$ cat src/rtl/pwm_generator_mc.sv
// Multi-channel PWM generator with a one-deep shadowed duty register per period.
// Optional build macro PWM_CENTER_ALIGN_EN selects an up/down (centre-aligned) step counter.
module pwm_generator_mc #(
    parameter int CHANNELS         = 2,
    parameter int PWM_BITS         = 6,
    parameter int CLKS_IN_PWM_STEP = 10
) (
    input  logic                         clk,
    input  logic                         rst,
    input  logic                         enable,
    input  logic [CHANNELS*PWM_BITS-1:0] duty_in,
    input  logic                         duty_valid,
    output logic                         duty_ready,
    output logic                         symbol,
    output logic [CHANNELS-1:0]          pwm,
    output logic                         underrun
);

    localparam int PRESC_W = (CLKS_IN_PWM_STEP > 1) ? $clog2(CLKS_IN_PWM_STEP) : 1;
    localparam logic [PRESC_W-1:0]  PRESC_MAX = PRESC_W'(CLKS_IN_PWM_STEP - 1);
    localparam logic [PWM_BITS-1:0] CNT_MAX   = '1;

    logic [PRESC_W-1:0]           presc;
    logic [PWM_BITS-1:0]          cnt;
    logic [CHANNELS*PWM_BITS-1:0] active_duty;
    logic [CHANNELS*PWM_BITS-1:0] shadow;
    logic                         full;

    logic                         step_tick;
    logic                         boundary;
    logic                         accept;
    logic                         full_nxt;
    logic [CHANNELS-1:0]          pwm_p0;

`ifdef PWM_CENTER_ALIGN_EN
    logic                         dir_down;
`endif

    // Stage p0: timebase decode and handshake bookkeeping
    always_comb begin
        step_tick = enable && (presc == PRESC_MAX);
`ifdef PWM_CENTER_ALIGN_EN
        boundary  = step_tick && dir_down && (cnt == '0);
`else
        boundary  = step_tick && (cnt == CNT_MAX);
`endif
        accept    = duty_valid && duty_ready;

        // Consume first, then capture, so a sample landing on an empty-shadow
        // boundary is held for the next period rather than bypassed.
        full_nxt = full;
        if (boundary) begin
            full_nxt = 1'b0;
        end
        if (accept) begin
            full_nxt = 1'b1;
        end
    end

    always_comb begin
        pwm_p0 = '0;
        for (int k = 0; k < CHANNELS; k++) begin
            pwm_p0[k] = enable && (cnt < active_duty[k*PWM_BITS +: PWM_BITS]);
        end
    end

    always_ff @(posedge clk or negedge rst) begin
        if (!rst) begin
            presc <= '0;
            cnt   <= '0;
`ifdef PWM_CENTER_ALIGN_EN
            dir_down <= 1'b0;
`endif
        end else if (!enable) begin
            presc <= '0;
            cnt   <= '0;
`ifdef PWM_CENTER_ALIGN_EN
            dir_down <= 1'b0;
`endif
        end else begin
            presc <= step_tick ? '0 : presc + 1'b1;
            if (step_tick) begin
`ifdef PWM_CENTER_ALIGN_EN
                // Both ends are held for one extra step so the period is 2*2^PWM_BITS.
                if (!dir_down) begin
                    if (cnt == CNT_MAX) begin
                        dir_down <= 1'b1;
                    end else begin
                        cnt <= cnt + 1'b1;
                    end
                end else begin
                    if (cnt == '0) begin
                        dir_down <= 1'b0;
                    end else begin
                        cnt <= cnt - 1'b1;
                    end
                end
`else
                cnt <= cnt + 1'b1;
`endif
            end
        end
    end

    // Stage p1: registered duty state and outputs
    always_ff @(posedge clk or negedge rst) begin
        if (!rst) begin
            active_duty <= '0;
            shadow      <= '0;
            full        <= 1'b0;
            duty_ready  <= 1'b0;
            symbol      <= 1'b0;
            underrun    <= 1'b0;
            pwm         <= '0;
        end else begin
            full       <= full_nxt;
            duty_ready <= !full_nxt;
            if (accept) begin
                shadow <= duty_in;
            end
            if (boundary && full) begin
                active_duty <= shadow;
            end
            symbol   <= boundary;
            underrun <= boundary && !full;
            pwm      <= pwm_p0;
        end
    end

endmodule

$ cat config.mk
export PLATFORM = asap7
export DESIGN_NAME = pwm_generator_mc
export DESIGN_NICKNAME = d
export VERILOG_FILES = /design/src/rtl/pwm_generator_mc.sv
export SDC_FILE = /design/constraint.sdc
export NUM_CORES = 1
export LEC_CHECK = 0
export BUFFER_PORTS_ARGS = -buffer_cell BUFx2_ASAP7_75t_R
export CORE_MARGIN = 1
export CORE_UTILIZATION = 59
export CORNER = TC
export DETAILED_ROUTE_END_ITERATION = 6
export PLACE_DENSITY = 0.81
export SETUP_SLACK_MARGIN = 30.0
export SYNTH_ARGS = -nofsm -noshare
export SYNTH_HDL_FRONTEND = slang
export SYNTH_SLANG_ARGS = --single-unit
$ cat constraint.sdc
# times in ps, capacitances in fF
create_clock -name clk -period 325 [get_ports clk]
set_input_delay 65 -clock clk [delete_from_list [all_inputs] [get_ports clk]]
set_output_delay 65 -clock clk [all_outputs]
set_load 5 [all_outputs]
## Word-level counts from Yosys, hierarchy flattened

Index checks and enable logic that the tools add are counted.

- $add $sub $neg: 2
- Order comparisons: 2
- Eq/ne operators: 3
- Muxes and demuxes: 6
- Reduce and logical (&&, ||, !) cells: 9

Operators with widths:

| cell | count |
|---|---|
| 6-bit less-than comparator | 2 |
| 6-bit two-way mux | 2 |
| 4-bit two-way mux | 2 |
| 1-bit logical AND | 7 |
| 6-bit by 1-bit adder with 6-bit output, second input constant | 1 |
| 6-bit == test, second input constant | 1 |
| 4-bit by 1-bit adder with 4-bit output, second input constant | 1 |
| 4-bit == test, second input constant | 1 |
| 1-bit zero test | 2 |
| 1-bit two-way mux | 2 |
| 2-bit by 1-bit inequality test with 1-bit output, second input constant | 1 |

- Flip-flop bits (word level): 40
- Input port bits: 16
- Output and inout port bits: 5

## Longest topological paths before layout

Gate-level depths: netlist of the first run.

- Depth in word-level cells: 6
- Gate-level depth with buffers: 6

## Worst setup path after synthesis of the first run

OpenSTA, ideal clock, no wires.

- Path kind: flip-flop to flip-flop
- Start point: register presc[0]
- End point: register active_duty[10]
- Arrival time: 238.3 ps
- Data required time: 306.2 ps
- Path slack: 67.9 ps
- Cell stages (with the launch flop): 6
- Path buffers: 1
- Cells stage by stage: DFFASRHQNx1 -> OR2x2 -> OR5x1 -> NOR3x1 -> BUFx2 -> OA21x2

- Longest elaborated chain between the ends: 4

Ends and longest elaborated chain:

| item | RTL line | source |
|---|---|---|
| start: declaration | 23 | `logic [PRESC_W-1:0] presc;` |
| start signal: assignment | 81 | `presc <= step_tick ? '0 : presc + 1'b1;` |
| 4-bit == test | 41 | `step_tick = enable && (presc == PRESC_MAX);` |
| 1-bit logical AND | 41 |  |
| 1-bit logical AND | 45 | `boundary = step_tick && (cnt == CNT_MAX);` |
| 1-bit logical AND | 121 | `if (boundary && full) begin` |
| end signal: assignment | 122 | `active_duty <= shadow;` |
| end: declaration | 25 | `logic [CHANNELS*PWM_BITS-1:0] active_duty;` |

No other way between the ends.
A chain may end at the register's enable or synchronous reset.

## Worst setup path after layout of the first run

- Start point: register cnt[3]
- End point: register duty_ready

- Longest elaborated chain between the ends: 5

Ends and longest elaborated chain:

| item | RTL line | source |
|---|---|---|
| start: declaration | 24 | `logic [PWM_BITS-1:0] cnt;` |
| start signal: assignment | 99 | `cnt <= cnt + 1'b1;` |
| 6-bit == test | 45 |  |
| 1-bit logical AND | 45 |  |
| via boundary | 30 | `logic boundary;` |
| 1-bit two-way mux | 52 | `if (boundary) begin` |
| 1-bit two-way mux | 55 | `if (accept) begin` |
| 1-bit zero test | 117 | `duty_ready <= !full_nxt;` |
| end signal: assignment | 117 |  |
| end: declaration | 13 | `output logic duty_ready,` |

The timed path passes the listed nets, and every way through them passes these cells.

==> metrics, run 1 <==
initial core utilization=about three fifths; Final Cycle Share=a little under 90%; Wirelength per Cell=between 1.5 and 2 um; VDD IR max=around 0.0017 V; hold_buf cts=0; fin crit period=282 ps; pwr/cell area=roughly 5900 nW/um^2; max_slew headroom=around 46%; # H-tree levels=2; number of setup buffers added after CTS=0; Core Box Area=between 40 and 50 um^2; Worst Setup SP=cnt[3]; DP Area=33.0 um^2; I/O pin count=21; crit path max fanout=14; post-place setup slack=roughly 54 ps; crit path DAT=around 320 ps; crit path to=duty_ready; maxcap violations=0; Pint=between 0.1 and 0.15 mW; critical path class=reg2reg; sequential fraction of design power=50.2%; final hold vios=0; Pwr Total=a little under 0.2 mW; RR Endpoint=duty_ready; Vias=around 1900; Clock Power Share=around 38%; Tightest Hold Check Type=in2reg; Root Buffer=BUFx2; final std cells w/o fill=306; Sw Share=30.6%; most frequent cells in the layout=DFFASRHQNx1 (40), TIEHIx1 (40), INVx1 (36), BUFx2 (26), AND3x1 (15); total grt overflow=0; drt first pass iters=2; Cells after DPL=about 300; final-report max-slew violation count=0; antenna cells=0; Max Fclk=~3500 MHz; Util after Layout=71.6%; post-route ant nets=0; Area Overhead vs Synth=15.6%; Placer Congestion=around 0.54; unrepaired setup endpoints after global routing=no; setup ws final=around 43 ps; die outline height=9.03 um; Startpoint Class=flop; first-pass GRT wire length=approximately 770 um; Setup violations, final=0; Reg clk slew, reported paths=roughly 35 ps; Worst EP required=around 360 ps; die area=81.5 um^2; DRT iter0 DRCs=31; clock sink total=40; total wire length=roughly 470 um; average cell area after synthesis=~0.15 um^2; CTS tree=built; Worst-Skew Late Latency=around 53 ps; reg2reg path depth=4; post-synth cell types=28; leakage=roughly 22 nW; vias in the first global route=around 1800; synthesized cell area=approximately 30 um^2; r2r startpoint=cnt[3]; row count=25; NetSw=0.0608 mW; drt drc=0; HPWL after DPL=346 um; NumNets Final=roughly 270; Port Buffers=20; DR vias/cell=between 6 and 7; Min Hold Slack=about 30 ps; sequential area share after synthesis=a little over half; TritonCTS Buffers=5; R2R Setup Slk=around 43 ps; chip width=9.03 um; Worst Setup End Kind=flop; Worst Hold Path Cells=2; Yosys reg bits=40; setup TNS=0 ps; status=finished clean; combinational share of power=11.8%; cell count after synthesis=198; layout cell share with drive strength beyond 1=around 28%; Total GRT Usage=7.65%; YS warnings=1; worst-margin pin slew=around 170 ps; final setup skew=between 5 and 6 ps; number of gates resized after CTS=0; post-route cell area=33.7 um^2; CTS Buffer Depth=2; largest net degree at the start of global routing=around 40
## how the worst min path moves through the flow
stage | slack, ps | endpoint | from
floorplan | 44 | active_duty[0] | rst
global placement | 70 | shadow[7] | shadow[7]
detailed placement | 70 | shadow[5] | shadow[5]
CTS | 29 | shadow[2] | duty_in[2]
global route | 26 | shadow[2] | duty_in[2]
finish | 30 | shadow[2] | duty_in[2]
## metal layers
metal / up-vias / routed length (um) / track usage [%] / part of all wire, %
M6: 0 / 0 / 0 / 0
M7: - / 0 / 0 / 0
M1: 733 / - / - / -
M3: 112 / 243 / 15.3 / 52
M5: 0 / 26 / 3.87 / 5.5
M2: 1026 / 160 / 16.1 / 34
M4: 26 / 38 / 2.29 / 8.1
## worst max-delay path, stage by stage, from the launching register on
cell and delay, ps:
DFFASRHQNx1 85, OR3x1 45, OR4x2 70, NOR2x1 32, OA21x2 30
## cell type report
type | instances | area (um^2)
Clock buffer | 7 | 0.642
Fill cell | 226 | 13.3
Inverter | 36 | 1.57
Multi-Input combinational cell | 110 | 11.4
Sequential cell | 40 | 15.2
Tap cell | 50 | 1.46
Tie cell | 40 | 1.75
Timing Repair Buffer | 23 | 1.72
## kinds of logic after synthesis
family | count (synthesis) | share of synthesized area (%)
compound gates | 41 | 14.7
xor+xnor | 8 | 4.40
fa+ha+maj | 2 | 0.901
buf+inv | 47 | 8.76
flops | 40 | 52.1
other cells | 1 | 0.150
simple gates | 59 | 19.0
## power groups by stage
stage / combinational, mW / clock (mW) / sequential [mW]
2_1_floorplan: 0.0166 / 0 / 0.102
3_3_place_gp: 0.0229 / 0 / 0.103
3_5_place_dp: 0.0232 / 0 / 0.103
4_1_cts: 0.0233 / 0.0760 / 0.0995
5_1_grt: 0.0248 / 0.0799 / 0.0997
6_report: 0.0234 / 0.0754 / 0.0995
## state kept, by name, summed over array words and instances (netlist names)
name / cells
active_duty: 12
cnt: 6
duty_ready: 1
full: 1
presc: 4
pwm: 2
shadow: 12
symbol: 1
underrun: 1
## synth_stat cells (all sizes together)
cell       instances  share of area [%]
XNOR2              7                3.9
AND3              15                4.5
OA211              5                2.0
DFFASRHQN         40                 52
OAI21              3                1.2
BUF               11                3.4
NOR2               1               0.30
AND4               1               0.35
AO21              14                4.2
TIEHI              1               0.15
NOR3               1               0.55
OA222              1               0.60
NAND2             10                3.0
AOI21              1               0.40
OR3                5                1.5
XOR2               1               0.55
OA21              14                4.9
AND2               6                1.8
OA22               1               0.50
OR4               15                5.3
OR5                2               0.80
MAJ                2               0.90
AO22               2               0.90
OR2                3               0.90
INV               36                5.4
Note: power is estimated with default switching activity, not from simulation.
==> run 2: changes to the inputs <==
Settings changed: PLACE_DENSITY 0.81 to unset, PLACE_DENSITY_LB_ADDON set to 0.25.
==> run 2 against run 1 <==
Compared with the run above: first-iteration DRC count increased by 45%; final cell count rose by 0.33%; sequential share of layout area fell by 0.058 points; largest cell class unchanged; register-to-register slack better by 4 ps; power up 0.56%; worst setup slack improved by 3.5 ps; critical path type unchanged; count of clock-buffer cells in the layout is 1 higher; non-clock buffer count unchanged; clock power up 1%; flip-flop and latch count stayed put; global-route usage up 0.10 points; core utilization rose by 0.093 points.
==> metrics, run 2 (synthesis results as in run 1) <==
status=finished clean (unchanged); crit-path cells=OR2x2 -> OR5x1 -> NOR3x1 -> OA21x2 (was OR3x1 -> OR4x2 -> NOR2x1 -> OA21x2); Min Hold Slack=28.1 ps (was 29.9 ps); worst-margin pin slew=176 ps (was 171 ps); Worst Setup SP=presc[0] (was cnt[3]); Vias=1902 (was 1897); die outline height=9.03 um (unchanged); r2r startpoint=presc[0] (was cnt[3]); crit path max fanout=12 (was 14); Reg area=15.2 um^2 (unchanged); layout cell share with drive strength beyond 1=28.0% (was 27.7%); Layout fillers=233 (was 226); clock sink total=40 (unchanged); critical path class=reg2reg (unchanged); vias in the first global route=1791 (was 1832); wl on M2=159 um (was 160 um); biggest regs=active_duty: 12 flops, shadow: 12 flops, cnt: 6 flops (unchanged); Crit path largest cell delay=87 ps (was 85 ps); initial core utilization=62.0% (unchanged); Wirelength per Cell=1.52 um (was 1.53 um); VDD IR max=0.00167 V (was 0.00166 V); HPWL after DPL=345 um (was 346 um); unrepaired setup endpoints after global routing=no (unchanged); Worst EP required=361 ps (was 362 ps); Total GRT Usage=7.75% (was 7.65%); pwr/cell area=5920 nW/um^2 (was 5890 nW/um^2); multi-input logic area=11.4 um^2 (unchanged); number of gates resized after CTS=0 (unchanged); DRT iter0 DRCs=45 (was 31); fin crit period=279 ps (was 282 ps); drt drc=0 (unchanged); DR vias/cell=6.20 (about the same); Pwr Total=0.200 mW (was 0.198 mW); chip width=9.03 um (unchanged); largest net degree at the start of global routing=41 (unchanged); Worst-Skew Late Latency=53 ps (about the same); Cells after DPL=299 (unchanged); post-route cell area=33.7 um^2 (about the same); row count=25 (unchanged); critical-path cell with the highest stage delay=DFFASRHQNx1 (unchanged); Reg clk slew, reported paths=35 ps (about the same); Max Fclk=3580 MHz (was 3540 MHz); Tightest Hold Check Type=in2reg (unchanged); maxcap violations=0 (unchanged); Final Cycle Share=85.8% (was 86.9%); total grt overflow=0 (unchanged); final std cells w/o fill=307 (was 306); post-route ant nets=0 (unchanged); final-report max-slew violation count=0 (unchanged); Placer Congestion=0.539 (was 0.540); first-pass GRT wire length=779 um (was 766 um); CTS tree=built (unchanged); setup ws final=46.0 ps (was 42.5 ps); NumNets Final=272 (unchanged); Crit path max-delay family=simple AND/OR/NAND/NOR gates (unchanged); most frequent cells in the layout=DFFASRHQNx1 (40), TIEHIx1 (40), INVx1 (36), BUFx2 (27), AND3x1 (15) (was DFFASRHQNx1 (40), TIEHIx1 (40), INVx1 (36), BUFx2 (26), AND3x1 (15)); Worst Setup End Kind=flop (unchanged); Startpoint Class=flop (unchanged); max_slew headroom=45.0% (was 46.5%); WL M4=34 um (was 38 um); Core Box Area=47.0 um^2 (unchanged); crit path DAT=315 ps (was 319 ps); I/O pin count=21 (unchanged); leakage=22.3 nW (unchanged); total wire length=467 um (was 469 um); drt first pass iters=2 (unchanged); # H-tree levels=2 (unchanged); final setup skew=4.66 ps (was 5.07 ps); final hold vios=0 (unchanged); CTS Buffer Depth=2 (unchanged); Port Buffers=20 (unchanged); Root Buffer=BUFx2 (unchanged); Area Overhead vs Synth=15.8% (was 15.6%); setup TNS=0 ps (unchanged); die area=81.5 um^2 (unchanged); M3 WL=249 um (was 243 um); DP Area=33.0 um^2 (unchanged); Util after Layout=71.7% (was 71.6%); TritonCTS Buffers=5 (unchanged); Hold Path Origin=duty_in[2] (unchanged); hold_buf cts=0 (unchanged); crit path buf inv count=0 (unchanged); post-place setup slack=52.7 ps (was 54.0 ps); antenna cells=0 (unchanged); Setup violations, final=0 (unchanged); number of setup buffers added after CTS=0 (unchanged)
-- run 2: changes by cell type in the layout (fill, tap and decap cells not counted), sizes merged --
cell / before / now
BUF: 30 / 31
-- run 2: area by class of cell --
| cell class | count | area share (%) |
|---|---|---|
| Tap cell | 50 | 4.32 |
| Multi-Input combinational cell | 110 | 33.7 |
| Sequential cell | 40 | 45.0 |
| Timing Repair Buffer | 23 | 5.10 |
| Tie cell | 40 | 5.19 |
| Clock buffer | 8 | 2.03 |
| Inverter | 36 | 4.67 |
-- run 2: where the power goes --
part	internal, mW	total, mW	switching [mW]
combinational	0.00965	0.0234	0.0138
sequential	0.0963	0.0995	0.00321
clock	0.0319	0.0765	0.0446
-- run 2: path summary, 6_finish.rpt --
check	cells after the start	slack [ps]	to
min reg2reg	2	68	shadow[8]
max reg2reg	4	46	active_duty[8]
min	2	28	shadow[2]
max	4	46	active_duty[8]
max in group asynchronous	1	248	cnt[3]
min in group asynchronous	1	37	shadow[6]
-- run 2: layer usage --
layer  part of all wire, %  up-vias  global-route usage, %
M1                       -      734                      -
M2                      34     1032                   17.1
M3                      53      111                   15.5
M4                     7.3       25                   2.14
M5                     4.9        0                   3.33
M6                       0        0                      0
M7                       0        -                      0
==> run 3: changes to the inputs <==
Settings changed: SETUP_SLACK_MARGIN 30.0 to 50.0.
==> run 3 against run 2 <==
Compared with the run above: count of clock-buffer cells in the layout unchanged; flip-flop and latch count unchanged; global-route usage about the same; power up 0.39%; clock power about the same; non-clock buffer count up 7; fmax up 3.7%; combinational power up 6%; critical path depth unchanged; first-iteration DRC count down 11%; critical endpoint is now duty_ready.
==> metrics, run 3 (synthesis results as in run 1) <==
leakage=23.7 nW (was 22.3 nW); Worst EP required=361 ps (about the same); Area Overhead vs Synth=18.4% (was 15.8%); Vias=1933 (was 1902); DP Area=33.0 um^2 (unchanged); pwr/cell area=5810 nW/um^2 (was 5920 nW/um^2); Hold EP=shadow[2] (unchanged); total wire length=481 um (was 467 um); Final Cycle Share=82.8% (was 85.8%); Tightest Hold Check Type=in2reg (unchanged); maxcap violations=0 (unchanged); critical-path cell with the highest stage delay=DFFASRHQNx1 (unchanged); Root Buffer=BUFx2 (unchanged); R2R Setup Slk=56 ps (was 46 ps); first-pass GRT wire length=782 um (was 779 um); Clock Power Share=38.1% (was 38.4%); row count=25 (unchanged); drt first pass iters=2 (unchanged); initial core utilization=62.0% (unchanged); NumNets Final=279 (was 272); die outline height=9.03 um (unchanged); setup TNS=0 ps (unchanged); Core Box Area=47.0 um^2 (unchanged); CTS tree=built (unchanged); Pwr Total=0.200 mW (about the same); status=finished clean (unchanged); I/O pin count=21 (unchanged); drt drc=0 (unchanged); biggest regs=active_duty: 12 flops, shadow: 12 flops, cnt: 6 flops (unchanged); total grt overflow=0 (unchanged); final std cells w/o fill=314 (was 307); DRT iter0 DRCs=40 (was 45); Startpoint Class=flop (unchanged); Util after Layout=73.3% (was 71.7%); Layout fillers=228 (was 233); post-route cell area=34.5 um^2 (was 33.7 um^2); fin crit period=269 ps (was 279 ps); Port Buffers=20 (unchanged); combinational share of power=12.4% (was 11.8%); crit path max fanout=14 (was 12); layout cell share with drive strength beyond 1=30.7% (was 28.0%); chip width=9.03 um (unchanged); WL M4=40 um (was 34 um); worst-margin pin slew=177 ps (was 176 ps); CTS Buffer Depth=2 (unchanged); Worst Hold Path Cells=2 (unchanged); largest net degree at the start of global routing=41 (unchanged); Placer Congestion=0.539 (unchanged); max_slew headroom=44.8% (was 45.0%); DR vias/cell=6.16 (was 6.20); Wirelength per Cell=1.53 um (was 1.52 um); post-route ant nets=0 (unchanged); post-place setup slack=52.7 ps (unchanged); final setup skew=4.56 ps (was 4.66 ps); sequential fraction of design power=49.5% (was 49.9%); TritonCTS Buffers=5 (unchanged); vias in the first global route=1799 (was 1791); Crit path largest cell delay=78 ps (was 87 ps); RR Endpoint=duty_ready (was active_duty[8]); antenna cells=0 (unchanged); M3 WL=256 um (was 249 um); Max Fclk=3720 MHz (was 3580 MHz); wl on M2=158 um (was 159 um); Worst-Skew Late Latency=53 ps (about the same); critical path class=reg2reg (unchanged); Sw Share=30.7% (was 30.9%); Pint=0.139 mW (was 0.138 mW); NetSw=0.0616 mW (about the same); Hold Path Origin=duty_in[2] (unchanged); # H-tree levels=2 (unchanged); Worst Setup End Kind=flop (unchanged); clock sink total=40 (unchanged); Min Hold Slack=28.8 ps (was 28.1 ps); most frequent cells in the layout=DFFASRHQNx1 (40), TIEHIx1 (40), INVx1 (35), BUFx2 (27), AND3x1 (15) (was DFFASRHQNx1 (40), TIEHIx1 (40), INVx1 (36), BUFx2 (27), AND3x1 (15)); Cells after DPL=299 (unchanged); final-report max-slew violation count=0 (unchanged); Total GRT Usage=7.77% (was 7.75%); unrepaired setup endpoints after global routing=no (unchanged); final hold vios=0 (unchanged); HPWL after DPL=345 um (unchanged); die area=81.5 um^2 (unchanged); VDD IR max=0.00164 V (was 0.00167 V); r2r startpoint=cnt[4] (was presc[0]); setup ws final=56.0 ps (was 46.0 ps); Setup violations, final=0 (unchanged); crit path DAT=305 ps (was 315 ps); Reg clk slew, reported paths=34 ps (was 35 ps); crit-path cells=OR3x1 -> OR4x2 -> NOR2x1 -> OA21x2 (was OR2x2 -> OR5x1 -> NOR3x1 -> OA21x2); reg2reg path depth=4 (unchanged)
## run 3: changes by cell type in the layout (fill, tap and decap cells not counted)
cell | previous run | this run
BUFx3 | 3 | 10
INVx1 | 36 | 35
INVx2 | 0 | 1
NOR3x1 | 1 | 0
NOR3x2 | 0 | 1
## run 3: critical path: cells and delay by family, from the launching register on
family,cells,cell delay [ps]
AND/OR/NAND/NOR,3,144
flip-flops,1,78
AO/OA/AOI/OAI,1,29
## run 3: timing repair
item,4_1_cts,5_1_grt
setup endpoints to repair,10,14
pin swaps,0,1
setup buffers,1,6
hold buffers,0,0
gates resized for setup,0,2
## run 3: layout make-up
cell class / instances / area, um^2 / area share (%)
multi-input combinational: 110 / 11.5 / 33.4
tap: 50 / 1.46 / 4.23
inverter: 36 / 1.59 / 4.61
clock buffer: 8 / 0.685 / 1.99
timing repair buffer: 30 / 2.33 / 6.77
tie: 40 / 1.75 / 5.07
sequential: 40 / 15.2 / 44.0
## run 3: worst max path at each step
stage | from | to | slack [ps] | cells past startpoint
final | cnt[4] | duty_ready | 56 | 4
after CTS | presc[2] | active_duty[8] | 51 | 4
after global placement | enable | active_duty[0] | 57 | 5
after floorplan | presc[0] | active_duty[10] | 68 | 5
after detailed placement | enable | active_duty[8] | 53 | 5
after global routing | cnt[4] | duty_ready | 50 | 4
## run 3: routing by layer
layer | GRT usage [%] | vias to the layer above | part of all wire, %
M1 | - | 747 | -
M2 | 17.0 | 1042 | 33
M3 | 15.7 | 117 | 53
M4 | 2.14 | 27 | 8.3
M5 | 3.33 | 0 | 5.2
M6 | 0 | 0 | 0
M7 | 0 | - | 0
## run 3: power groups by stage
stage / clock network, mW / registers [mW] / logic, mW
finish: 0.0763 / 0.0991 / 0.0249
global route: 0.0806 / 0.0992 / 0.0264
CTS: 0.0770 / 0.0992 / 0.0240
detailed placement: 0 / 0.103 / 0.0232
global placement: 0 / 0.103 / 0.0229
floorplan: 0 / 0.102 / 0.0166
